File: src/rtl/fpu_issue_seq.sv
// Issue sequencer between the integer core and the FPAdder: latches one float command,
// runs the adder until stall falls (or a timeout), and returns the tagged result.
module fpu_issue_seq #(
  parameter logic [31:0] FLT_MAGIC = 32'h4B00_0000,
  parameter int unsigned TIMEOUT   = 15,
  parameter int unsigned TAGW      = 4
) (
  input  logic            clk,
  input  logic            rst,
  input  logic            cmd_valid,
  output logic            cmd_ready,
  input  logic [1:0]      cmd_op,
  input  logic [31:0]     cmd_a,
  input  logic [31:0]     cmd_b,
  input  logic [TAGW-1:0] cmd_tag,
  output logic            res_valid,
  input  logic            res_ready,
  output logic [31:0]     res_data,
  output logic [TAGW-1:0] res_tag,
  output logic            res_err,
  output logic            fpa_run,
  output logic            fpa_u,
  output logic            fpa_v,
  output logic [31:0]     fpa_x,
  output logic [31:0]     fpa_y,
  input  logic            fpa_stall,
  input  logic [31:0]     fpa_z,
  output logic            busy
);

  typedef enum logic [1:0] {S_IDLE, S_RUN, S_GAP} state_t;
  typedef enum logic [1:0] {OP_FAD, OP_FSB, OP_FLT, OP_FLR} op_t;

  state_t          r_state;
  state_t          w_state_nxt;
  logic [7:0]      r_cnt;
  logic [TAGW-1:0] r_tag;
  logic            w_accept;
  logic            w_tmo;
  logic            w_capture;

  assign w_accept  = cmd_valid & cmd_ready;
  assign w_tmo     = (r_cnt == 8'(TIMEOUT - 1));
  assign w_capture = (r_state == S_RUN) & (~fpa_stall | w_tmo);

  always_ff @(posedge clk) begin
    if (rst) r_state <= S_IDLE;
    else     r_state <= w_state_nxt;
  end

  always_comb begin
    w_state_nxt = r_state;
    case (r_state)
      S_IDLE:  if (w_accept) w_state_nxt = S_RUN;
      S_RUN:   if (w_capture) w_state_nxt = S_GAP;
      S_GAP:   w_state_nxt = S_IDLE;
      default: w_state_nxt = S_IDLE;
    endcase
  end

  // Accept only when a held result is absent or leaves on this same edge.
  always_comb begin
    cmd_ready = 1'b0;
    fpa_run   = 1'b0;
    busy      = 1'b1;
    case (r_state)
      S_IDLE: begin
        cmd_ready = ~res_valid | res_ready;
        busy      = 1'b0;
      end
      S_RUN:   fpa_run = 1'b1;
      default: ;
    endcase
  end

  always_ff @(posedge clk) begin
    if (rst) begin
      fpa_x     <= '0;
      fpa_y     <= '0;
      fpa_u     <= 1'b0;
      fpa_v     <= 1'b0;
      r_tag     <= '0;
      r_cnt     <= '0;
      res_valid <= 1'b0;
      res_data  <= '0;
      res_tag   <= '0;
      res_err   <= 1'b0;
    end else begin
      if (w_accept) begin
        fpa_x <= cmd_a;
        r_tag <= cmd_tag;
        r_cnt <= '0;
        case (op_t'(cmd_op))
          OP_FAD: begin
            fpa_y <= cmd_b;
            fpa_u <= 1'b0;
            fpa_v <= 1'b0;
          end
          OP_FSB: begin
            fpa_y <= {~cmd_b[31], cmd_b[30:0]};
            fpa_u <= 1'b0;
            fpa_v <= 1'b0;
          end
          OP_FLT: begin
            fpa_y <= FLT_MAGIC;
            fpa_u <= 1'b1;
            fpa_v <= 1'b0;
          end
          default: begin
            fpa_y <= FLT_MAGIC;
            fpa_u <= 1'b0;
            fpa_v <= 1'b1;
          end
        endcase
      end
      if (r_state == S_RUN) r_cnt <= r_cnt + 8'd1;
      if (res_valid && res_ready) res_valid <= 1'b0;
      // A capture on the same edge as a consume overrides the clear above.
      if (w_capture) begin
        res_valid <= 1'b1;
        res_tag   <= r_tag;
        if (!fpa_stall) begin
          res_data <= fpa_z;
          res_err  <= 1'b0;
        end else begin
          res_data <= '0;
          res_err  <= 1'b1;
        end
      end
    end
  end

endmodule
File: config.mk
export PLATFORM = ihp-sg13g2
export DESIGN_NAME = fpu_issue_seq
export DESIGN_NICKNAME = d
export VERILOG_FILES = /design/src/rtl/fpu_issue_seq.sv
export SDC_FILE = /design/constraint.sdc
export NUM_CORES = 1
export LEC_CHECK = 0
export ABC_AREA = 1
export BUFFER_PORTS_ARGS = -buffer_cell sg13g2_buf_4
export CAP_MARGIN = 40
export CORE_ASPECT_RATIO = 1.25
export CORE_MARGIN = 24
export CORE_UTILIZATION = 45
export DETAILED_ROUTE_END_ITERATION = 6
export PLACE_DENSITY = 0.75
export SLEW_MARGIN = 20
export SYNTH_ARGS = -nofsm -noshare
export SYNTH_HDL_FRONTEND = slang
export SYNTH_SLANG_ARGS = --single-unit
File: constraint.sdc
create_clock -name clk -period 1.8 [get_ports clk]
set_clock_uncertainty 0.15 [all_clocks]
set_input_delay 0.09 -clock clk [delete_from_list [all_inputs] [get_ports clk]]
set_output_delay 0.09 -clock clk [all_outputs]
set_load 0.02 [all_outputs]
# Yosys cells after proc, flatten, opt, wreduce, memory -nomap -nowiden
# Index checks and enable logic that the tools add are counted.
# totals
register_bits	118
wordCells	47
# op_classes
n_addsub	1
eq_ne	6
n_bitwise	7
n_reduce_logical	7
n_mux	15
# ops
cell	count
$pmux W32 S2	1
$mux W32	1
$mux W8	2
$add A8 B1 Y8 const B	1
$eq A8 B4 Y1 const B	1
$mux W1	8
$eq A2 B1 Y1 const B	2
$logic_not A2 Y1	2
$mux W2	2
$ne A2 B2 Y1 const B	2
$pmux W2 S2	1
$reduce_bool A2 Y1	2
$not A1 Y1	3
$reduce_or A3 Y1	1
$and A1 B1 Y1	2
$eq A2 B2 Y1 const B	1
$or A1 B1 Y1	2
$reduce_and A2 Y1	1
$logic_and A1 B1 Y1	1

# Depth between registers and ports, before layout
# Gate-level depths: netlist of run 1.
# depth
ltp_word	6
depth_mapped	10

# Least setup slack after synthesis of run 1
# Ideal clock, no wire load.
# synth_path
path_type	reg2reg
startpoint	register res_valid
endpoint	register fpa_x[21]
setup_time_ns	0.122
path_stages_with_launch	8
slack_ns	0.691
required_ns	1.528
arrival_time_ns	0.837
cell_sequence	dfrbpq_1 -> nand2b_1 -> and2_2 -> nand2_2 -> buf_16 -> buf_16 -> buf_16 -> a21oi_2
# synth_via
elab_chain_cells	4
# synth_rtl
item	line_no	text
start, declared	16	output logic res_valid,
start signal, assigned	84	res_valid <= 1'b0;
start signal, assigned	117	if (res_valid && res_ready) res_valid <= 1'b0;
start signal, assigned	120	res_valid <= 1'b1;
$not A1 Y1	68	cmd_ready = ~res_valid | res_ready;
$or A1 B1 Y1	68	
$mux W1	66	case (r_state)
named net cmd_ready	11	output logic cmd_ready,
$and A1 B1 Y1	42	assign w_accept = cmd_valid & cmd_ready;
end signal, assigned	90	fpa_x <= cmd_a;
end, declared	24	output logic [31:0] fpa_x,
# The timed path passes the listed nets, and every way through them passes these cells.
# A chain may end at the register's enable or synchronous reset.

# Final worst setup path of run 1
# layout_path
startpoint	register r_state[1]
endpoint	register fpa_y[25]
# layout_via
elab_chain_cells	3
# layout_rtl
item	line_no	text
start, declared	34	state_t r_state;
start signal, assigned	48	else r_state <= w_state_nxt;
$logic_not A2 Y1	66	
$mux W1	66	
$and A1 B1 Y1	42	
end signal, assigned	95	fpa_y <= cmd_b;
end signal, assigned	100	fpa_y <= {~cmd_b[31], cmd_b[30:0]};
end, declared	25	output logic [31:0] fpa_y,
# Every way passes these cells.

==> flow_summary.toml, run 1 <==
[power_and_ir_drop]
power.switching_mw = 1.58
p_sw_share_pct = 18.6
combinationalPowerShare_pct = 11.6
total_power_mw = 8.50
p_int_mw = 6.92
ir_drop_uv = 8810
leakagePower_nw = 475
p_seq_share_pct = 45.2
p_clk_share_pct = 43.3
power_density_mw_per_mm2 = 494

[worst_setup_path]
ff2ff_path_depth = 8
worstPathMaxFanout = 8
cp_data_required_time_ns = 1.89
worst_r2r_startpoint = "r_state[1]"
cp-start-kind = "register"
r2r_setup_slack_ns = 0.09
critPathKind = "register to register"
worstPathArrival_ns = 1.80
worstSetupEndpointType = "register"
r2r-end = "fpa_y[25]"

[detailed_routing]
viasPerCell = 5.14
wl_um = 29300
dr_total_vias = 5589
ant_nets = 0
wl_per_cell_um = 26.9
dr.pass1.iters = 5
drt_iter0_drc = 415
remaining_drc_errors = 0

[placed_design]
placed_cell_area_sq_mm = 0.0136
portBuffers = 213
routabilityCongestion = 0.592
hpwl_um = 19700

[grt]
overflow = 0
grt_antenna_before_repair = 0
grt.total_usage_pct = 10.2
grt_max_degree = 17
grt_pass1_vias = 5832
grt_pass1_wl_um = 44000

[timing]
fmax_mhz = 585
finalHoldViolations = 0
finalSetupViolCount = 0
slew_headroom_pct = 90.9
fin_crit_ns = 1.71
tns_ns = 0
holdWs_ns = 0.135
grt_setup_unrepaired = "false"
slew_viol_final = 0
worst_pin_slew_ns = 0.229
drv_fanout = 1
fin_crit_sh_pct = 95.0

[floorplan]
start_util_pct = 46.1
dieArea_sq_mm = 0.0388
core_area_sq_mm = 0.0216
tap_cells = 0
die_x_um = 181
ioPinCount = 214
fp.dieH_um = 214
row_count = 43

[synthesis]
synth_top_area_share_pct = 58.0
post-synth-top-count-cell = "dfrbpq_1"
ys_top_cells_by_area = "dfrbpq_1 58%, a21oi_1 7.7%, nand2_1 4.6%"
yosys_most_used_dff = "dfrbpq_1"
syn_avg_cell_area_sq_um = 18.1
yosys-top-cells-count = "118 x dfrbpq_1, 85 x a21oi_1, 63 x nand2_1, 46 x o21ai_1, 45 x inv_1"
synth_seq_cells = 118
seq_area_frac_synth_pct = 58.0
ys_types = 23
synthesis.area_sq_mm = 0.00997
yosysWarnings = 1
yosysTopAreaCell = "dfrbpq_1"
syn_inst = 551

[min_path]
hold_path.class = "register to register"
holdPathEnd = "r_tag[0]"
hp-start = "r_tag[0]"
whs_path_depth = 2

[finish]
final_cell_area_sq_mm = 0.0172
multi_input_area_sq_mm = 0.00317
utilization_pct = 79.7
n_fill_cell = 753
synthToLayoutAreaGrowth_pct = 72.7
register_area_sq_mm = 0.00578
diodes = 0
fin_nets = 1187
drive_above_1_share_pct = 31.1

[run_status]
status = "finished, violations left"
failed_checks = "fanout limit"

[cts]
cts-buffers-inserted = 49
cts-root-buf = "buf_8"
clk_pin_slew_ns = 0.02
clock_path_buffers = 3
htree_levels = 5
cts_tree = "done"
clkSinkCount = 118
worstSkewPairLatency_ns = 0.36

[job]
cap_violations = 0
worst max-delay path by stage:
stage                           from           to  slack (ns)
after floorplan            res_valid    fpa_x[21]        0.69
after global placement     res_valid    fpa_x[20]        0.39
after detailed placement  r_state[1]    fpa_x[17]        0.33
after CTS                 r_state[0]  res_data[5]        0.03
after global routing      r_state[1]    fpa_y[25]       0.006
final                     r_state[1]    fpa_y[25]        0.09
routing by layer:
layer   global-route usage [%]  vias up  routed length [um]
Metal4                   0.689        0                1190
Metal2                    27.4     2579               16300
Metal3                    14.3      152               11800
Metal1                       -     2858                   -
Metal5                       0        -                   0
critical path: stages, from the launching register on:
cell and delay, ns:
dfrbpq_1 0.19, nor2_2 0.08, and2_2 0.12, nand2_2 0.12, buf_1 0.19, buf_1 0.20, nor3_2 0.10, dlygate4sd3_1 0.40
nor2_1 0.04
metrics by stage:
step                worst slack [ns]  instances
floorplan                      0.691        668
global placement               0.393        905
detailed placement             0.328        905
CTS                           0.0323       1087
global route                 0.00609       1088
finish                        0.0900       1088
layout make-up:
type                            instances  area share, %
Clock inverter                         10          0.316
Sequential cell                       118           33.6
Inverter                               51           1.70
Timing Repair Buffer                  399           32.3
Clock buffer                           49           8.73
Tie cell                              118           4.97
Multi-Input combinational cell        343           18.4
power groups by stage:
| stage | Combinational (mW) | Sequential (mW) | Clock, mW |
|---|---|---|---|
| floorplan | 0.348 | 3.93 | 0 |
| global placement | 0.764 | 3.86 | 0 |
| detailed placement | 0.778 | 3.86 | 0 |
| CTS | 0.952 | 3.84 | 3.70 |
| global route | 1.06 | 3.85 | 3.85 |
| finish | 0.983 | 3.84 | 3.68 |
cell families after synthesis:
| group | synth area share [%] |
|---|---|
| flops | 58.0 |
| other cells | 0.0728 |
| compound gates | 16.0 |
| buf+inv | 10.1 |
| simple gates | 15.8 |
state kept, by name, indices dropped and copies added, names as in the netlist:
name	count
res_err	1
fpa_x	32
res_tag	4
res_data	32
r_tag	4
fpa_y	32
fpa_u	1
res_valid	1
r_state	2
fpa_v	1
r_cnt	8
repair_timing:
item | in CTS | in global routing
hold endpoints to repair | 117 | 0
setup buffers | 0 | 1
setup endpoints to repair | 0 | 3
hold buffers | 123 | 0
gates resized for setup | 0 | 1
cells in the final DEF (no fill, tap or decap):
cell           Yosys  final
buf_4              3    213
dlygate4sd3_1      0    123
dfrbpq_1         118    118
tiehi              1    118
a21oi_1           85     85
nand2_1           63     63
buf_1             15     59
inv_1             45     55
o21ai_1           46     46
nor2_1            41     41
buf_8              9     33
nor3_1            32     32
a21oi_2           28     28
nand2_2           27     27
buf_16             7     16
nand3_1            6      6
inv_2              5      5
nor2_2             5      5
nor3_2             5      5
buf_2              4      4
nand2b_1           3      3
and2_2             1      1
inv_4              1      1
nand4_1            1      1
(Power assumes the default switching activity.)
==> inputs of run 2 (changes only) <==
--- a/config.mk
+++ b/config.mk
@@ -12,6 +12,7 @@
 export CORE_MARGIN = 24
 export CORE_UTILIZATION = 45
 export DETAILED_ROUTE_END_ITERATION = 6
+export HOLD_SLACK_MARGIN = 0.15
 export PLACE_DENSITY = 0.75
 export SLEW_MARGIN = 20
 export SYNTH_ARGS = -nofsm -noshare
==> constraint.sdc (replaced) <==
create_clock -name clk -period 1.73 [get_ports clk]
set_clock_uncertainty 0.15 [all_clocks]
set_input_delay 0.0865 -clock clk [delete_from_list [all_inputs] [get_ports clk]]
set_output_delay 0.0865 -clock clk [all_outputs]
set_load 0.02 [all_outputs]
==> run 2 against run 1 <==
The run ends with fanout limit, setup timing unresolved. Critical endpoint is now fpa_x[18]. Setup slack got worse by 0.13 ns. Critical path type unchanged. Routed wire length is 37% higher. First-iteration DRC count rose by 51%.
==> flow_summary.toml, run 2 (synthesis results as in run 1) <==
[grt]
grt_pass1_wl_um = 52500
grt_antenna_before_repair = 0
overflow = 0
grt.total_usage_pct = 12.3
grt_max_degree = 17
grt_pass1_vias = 6618

[floorplan]
die_x_um = 181
fp.dieH_um = 214
core_area_sq_mm = 0.0216
row_count = 43
start_util_pct = 46.1
ioPinCount = 214
tap_cells = 0
dieArea_sq_mm = 0.0388

[worst_setup_path]
worstPathArrival_ns = 1.86
worstSetupEndpointType = "register"
cp-start-kind = "register"
cp_data_required_time_ns = 1.82
critPathKind = "register to register"
worstPathMaxFanout = 8

[power_and_ir_drop]
power.switching_mw = 1.84
p_int_mw = 7.33
combinationalPowerShare_pct = 13.5
p_clk_share_pct = 42.9
power_density_mw_per_mm2 = 489
p_seq_share_pct = 43.7
p_sw_share_pct = 20.1
leakagePower_nw = 430
total_power_mw = 9.17
ir_drop_uv = 9350

[run_status]
status = "finished, violations left"
failed_checks = "fanout limit, setup timing"

[finish]
synthToLayoutAreaGrowth_pct = 88.0
drive_above_1_share_pct = 29.9
diodes = 0
final_common_cell = "buf_4"
final_cell_mix = "216 x buf_4, 213 x dlygate4sd3_1, 118 x dfrbpq_1, 118 x tiehi, 85 x a21oi_1"
fin_nets = 1277
reg_top3 = "fpa_x x32, fpa_y x32, res_data x32"

[placed_design]
hpwl_um = 19800
portBuffers = 213
routabilityCongestion = 0.588

[detailed_routing]
dr.pass1.iters = 4
viasPerCell = 5.83
wl_per_cell_um = 34.1
wl_um = 40200
dr_total_vias = 6867
drt_iter0_drc = 628
remaining_drc_errors = 0
ant_nets = 0

[timing]
drv_fanout = 1
fin_crit_sh_pct = 102
tns_ns = -0.0707
holdWs_ns = 0.134
slew_headroom_pct = 90.1
finalSetupViolCount = 5
grt_setup_unrepaired = "true"
fmax_mhz = 565
slew_viol_final = 0
layout_setup_ws_ns = -0.0408
finalHoldViolations = 0
fin_crit_ns = 1.77
worst_pin_slew_ns = 0.247

[cts]
htree_levels = 5
clock_path_buffers = 3
cts-buffers-inserted = 49
clk_pin_slew_ns = 0.03
cts_tree = "done"
worstSkewPairLatency_ns = 0.36
clkSinkCount = 118
cts-root-buf = "buf_8"

[job]
cap_violations = 0

[min_path]
hold_path.class = "register to register"
run 2: final cells by class:
type / instances / area [sq um]
Sequential cell: 118 / 5780
Clock inverter: 10 / 54.4
Clock buffer: 49 / 1500
Timing Repair Buffer: 489 / 7090
Inverter: 51 / 292
Fill cell: 560 / 2860
Tie cell: 118 / 856
Multi-Input combinational cell: 343 / 3170
run 2: worst paths after layout:
check	from	to	slack, ns	depth (start not counted)
worst min register to register	r_tag[1]	r_tag[1]	0.13	2
worst max register to register	r_state[0]	fpa_x[18]	-0.04	8
worst min-delay path	r_tag[1]	r_tag[1]	0.13	2
worst max-delay path	r_state[0]	fpa_x[18]	-0.04	8
run 2: power by group through the flow:
stage | clock, mW | sequential [mW] | combinational (mW)
finish | 3.93 | 4.01 | 1.24
global route | 4.06 | 4.01 | 1.31
CTS | 3.85 | 3.99 | 1.09
detailed placement | 0 | 4.02 | 0.808
global placement | 0 | 4.01 | 0.793
floorplan | 0 | 4.09 | 0.362
run 2: what timing repair did:
action	CTS	global route
setup buffers	0	6
resized for setup	0	14
endpoints found under the hold margin	114	27
hold buffers	193	20
setup endpoints to repair	0	40
run 2: metrics by stage:
| stage | setup slack [ns] | cell area (sq um) | utilization (%) | std cells |
|---|---|---|---|---|
| after floorplan | 0.621 | 10800 | - | 668 |
| after global placement | 0.383 | 13600 | 63.1 | 900 |
| after detailed placement | 0.355 | 13600 | 63.1 | 900 |
| after CTS | 0.0370 | 18300 | 84.8 | 1152 |
| after global routing | -0.126 | 18800 | 86.8 | 1178 |
| final | -0.0408 | 18800 | 86.8 | 1178 |
run 2: critical path: stages (launching register included):
cell	delay, ns
dfrbpq_1	0.22
nor2_2	0.11
and2_2	0.14
nand2_2	0.15
buf_4	0.14
buf_2	0.13
o21ai_1	0.15
a21oi_1	0.07
dlygate4sd3_1	0.40
run 2: per-layer routing:
layer	wire length, um	up-vias	GRT usage (%)
Metal5	5	-	0
Metal2	21200	3328	33.6
Metal4	4320	4	1.61
Metal3	14700	502	16.2
Metal1	-	3033	-
==> inputs of run 3 (changes only) <==
--- a/config.mk
+++ b/config.mk
@@ -8,7 +8,7 @@
 export ABC_AREA = 1
 export BUFFER_PORTS_ARGS = -buffer_cell sg13g2_buf_4
 export CAP_MARGIN = 40
-export CORE_ASPECT_RATIO = 1.25
+export CORE_ASPECT_RATIO = 0.5
 export CORE_MARGIN = 24
 export CORE_UTILIZATION = 45
 export DETAILED_ROUTE_END_ITERATION = 6
==> constraint.sdc (replaced) <==
create_clock -name clk -period 1.73 [get_ports clk]
set_clock_uncertainty 0.15 [all_clocks]
set_input_delay 0.173 -clock clk [delete_from_list [all_inputs] [get_ports clk]]
set_output_delay 0.173 -clock clk [all_outputs]
set_load 0.02 [all_outputs]
==> run 3 against run 2 <==
The flow finishes with violations (fanout limit). Clock power decreased by 1%. Non-clock buffer count decreased by 73. Hold slack improved by 0.015 ns. Die area increased by 2.0%. Routed wire length decreased by 26%. Via count decreased by 17%. Fmax increased by 7.6%. Count of clock-buffer cells in the layout unchanged. Critical endpoint is now fpa_x[9]. Highest routed layer is now Metal4.
==> flow_summary.toml, run 3 (synthesis results as in run 1) <==
[run_status]
status = "finished, violations left"
failed_checks = "fanout limit"

[floorplan]
ioPinCount = 214
dieArea_sq_mm = 0.0396
fp.dieH_um = 153
row_count = 27
core_area_sq_mm = 0.0215
tap_cells = 0
die_x_um = 259
start_util_pct = 46.5

[worst_setup_path]
crit_cells = 9
worstPathArrival_ns = 1.74
path_cells = "nor2_2, and2_2, nand2_2, buf_4, buf_4, buf_4, o21ai_1, a21oi_1, dlygate4sd3_1"
slowest_delay_ns = 0.39
worstSetupEndpointType = "register"
ff2ff_path_depth = 9
crit_path_frequent_cell = "buf_4"
worstPathMaxFanout = 8
cp_data_required_time_ns = 1.82
critPathTopFamily = "buffers and inverters"
critPathKind = "register to register"
cp-start-kind = "register"
slowest_stage = "dlygate4sd3_1"
crit_buf_inv = 4

[cts]
clkSinkCount = 118
cts_tree = "done"
htree_levels = 5
worstSkewPairLatency_ns = 0.36
cts-root-buf = "buf_8"
clk_pin_slew_ns = 0.03
clock_path_buffers = 3
cts-buffers-inserted = 49

[job]
cap_violations = 0

[finish]
diodes = 0
fin_nets = 1204
final_cell_mix = "220 x buf_4, 139 x dlygate4sd3_1, 118 x dfrbpq_1, 118 x tiehi, 85 x a21oi_1"
final_common_cell = "buf_4"
synthToLayoutAreaGrowth_pct = 76.1
instances_no_fill = 1105
n_fill_cell = 754
drive_above_1_share_pct = 31.3
reg_top3 = "fpa_x x32, fpa_y x32, res_data x32"
final_cell_area_sq_mm = 0.0176

[placed_design]
portBuffers = 213
routabilityCongestion = 0.534
dp_cells = 906
placed_cell_area_sq_mm = 0.0137
hpwl_um = 19500

[power_and_ir_drop]
p_clk_share_pct = 43.3
p_sw_share_pct = 19.0
total_power_mw = 8.95
leakagePower_nw = 444
p_seq_share_pct = 44.6
p_int_mw = 7.25
power_density_mw_per_mm2 = 509
combinationalPowerShare_pct = 12.1
ir_drop_uv = 8330
power.switching_mw = 1.70

[timing]
tns_ns = 0
drv_fanout = 1
slew_headroom_pct = 89.5
finalHoldViolations = 0
finalSetupViolCount = 0
fin_crit_ns = 1.65
slew_viol_final = 0
fin_crit_sh_pct = 95.2
worst_pin_slew_ns = 0.264
grt_setup_unrepaired = "true"
fmax_mhz = 607

[detailed_routing]
drt_iter0_drc = 354
dr_total_vias = 5724
viasPerCell = 5.18
wl_um = 29800
wl_per_cell_um = 27.0
remaining_drc_errors = 0
dr.pass1.iters = 4
ant_nets = 0

[grt]
grt_antenna_before_repair = 0
grt.total_usage_pct = 9.99
grt_max_degree = 17
grt_pass1_wl_um = 44900
overflow = 0
grt_pass1_vias = 5929

[min_path]
hold_path.class = "register to register"
whs_path_depth = 2
-- run 3: layout make-up --
type                       count  area, sq um  area share, %
clock buffer                  49         1500           8.56
clock inverter                10         54.4          0.310
inverter                      51          292           1.66
multi-input combinational    343         3170           18.1
sequential                   118         5780           32.9
tie                          118          856           4.88
timing repair buffer         416         5900           33.6
-- run 3: per-stage QoR --
stage / utilization, % / worst slack, ns / hold slack [ns]
after CTS: 81.7 / 0.0502 / 0.151
final: 81.8 / 0.0837 / 0.148
after floorplan: - / 0.621 / 0.116
after detailed placement: 63.8 / 0.244 / 0.133
after global placement: 63.7 / 0.294 / 0.129
after global routing: 81.8 / -0.0399 / 0.160
-- run 3: what timing repair did --
item	CTS	global route
endpoints found under the hold margin	117	0
resized for setup	0	11
endpoints found under the setup margin	0	16
hold buffers	140	0
setup buffers	0	1
-- run 3: final timing paths --
check | start | to | slack (ns)
worst min register to register | fpa_x[8] | fpa_x[8] | 0.15
worst min-delay path | fpa_x[8] | fpa_x[8] | 0.15
worst max-delay path | r_state[1] | fpa_x[9] | 0.08
worst max register to register | r_state[1] | fpa_x[9] | 0.08
-- run 3: worst reg2reg max path, stage by stage (launching register included) --
cell and delay [ns]:
dfrbpq_1 0.19, nor2_2 0.07, and2_2 0.12, nand2_2 0.08, buf_4 0.11, buf_4 0.11, buf_4 0.10, o21ai_1 0.14
a21oi_1 0.07, dlygate4sd3_1 0.39
-- run 3: power groups by stage --
stage | sequential (mW) | clock, mW | combinational, mW
after floorplan | 4.09 | 0 | 0.362
after CTS | 3.99 | 3.88 | 1.04
after global placement | 4.01 | 0 | 0.808
after detailed placement | 4.01 | 0 | 0.821
final | 3.99 | 3.88 | 1.08
after global routing | 4.00 | 4.08 | 1.16
-- run 3: metal layers --
layer	up-vias	wire, um	track usage (%)
Metal5	-	0	0
Metal4	0	1070	0.219
Metal3	165	10300	12.5
Metal2	2664	18400	29.1
Metal1	2895	-	-
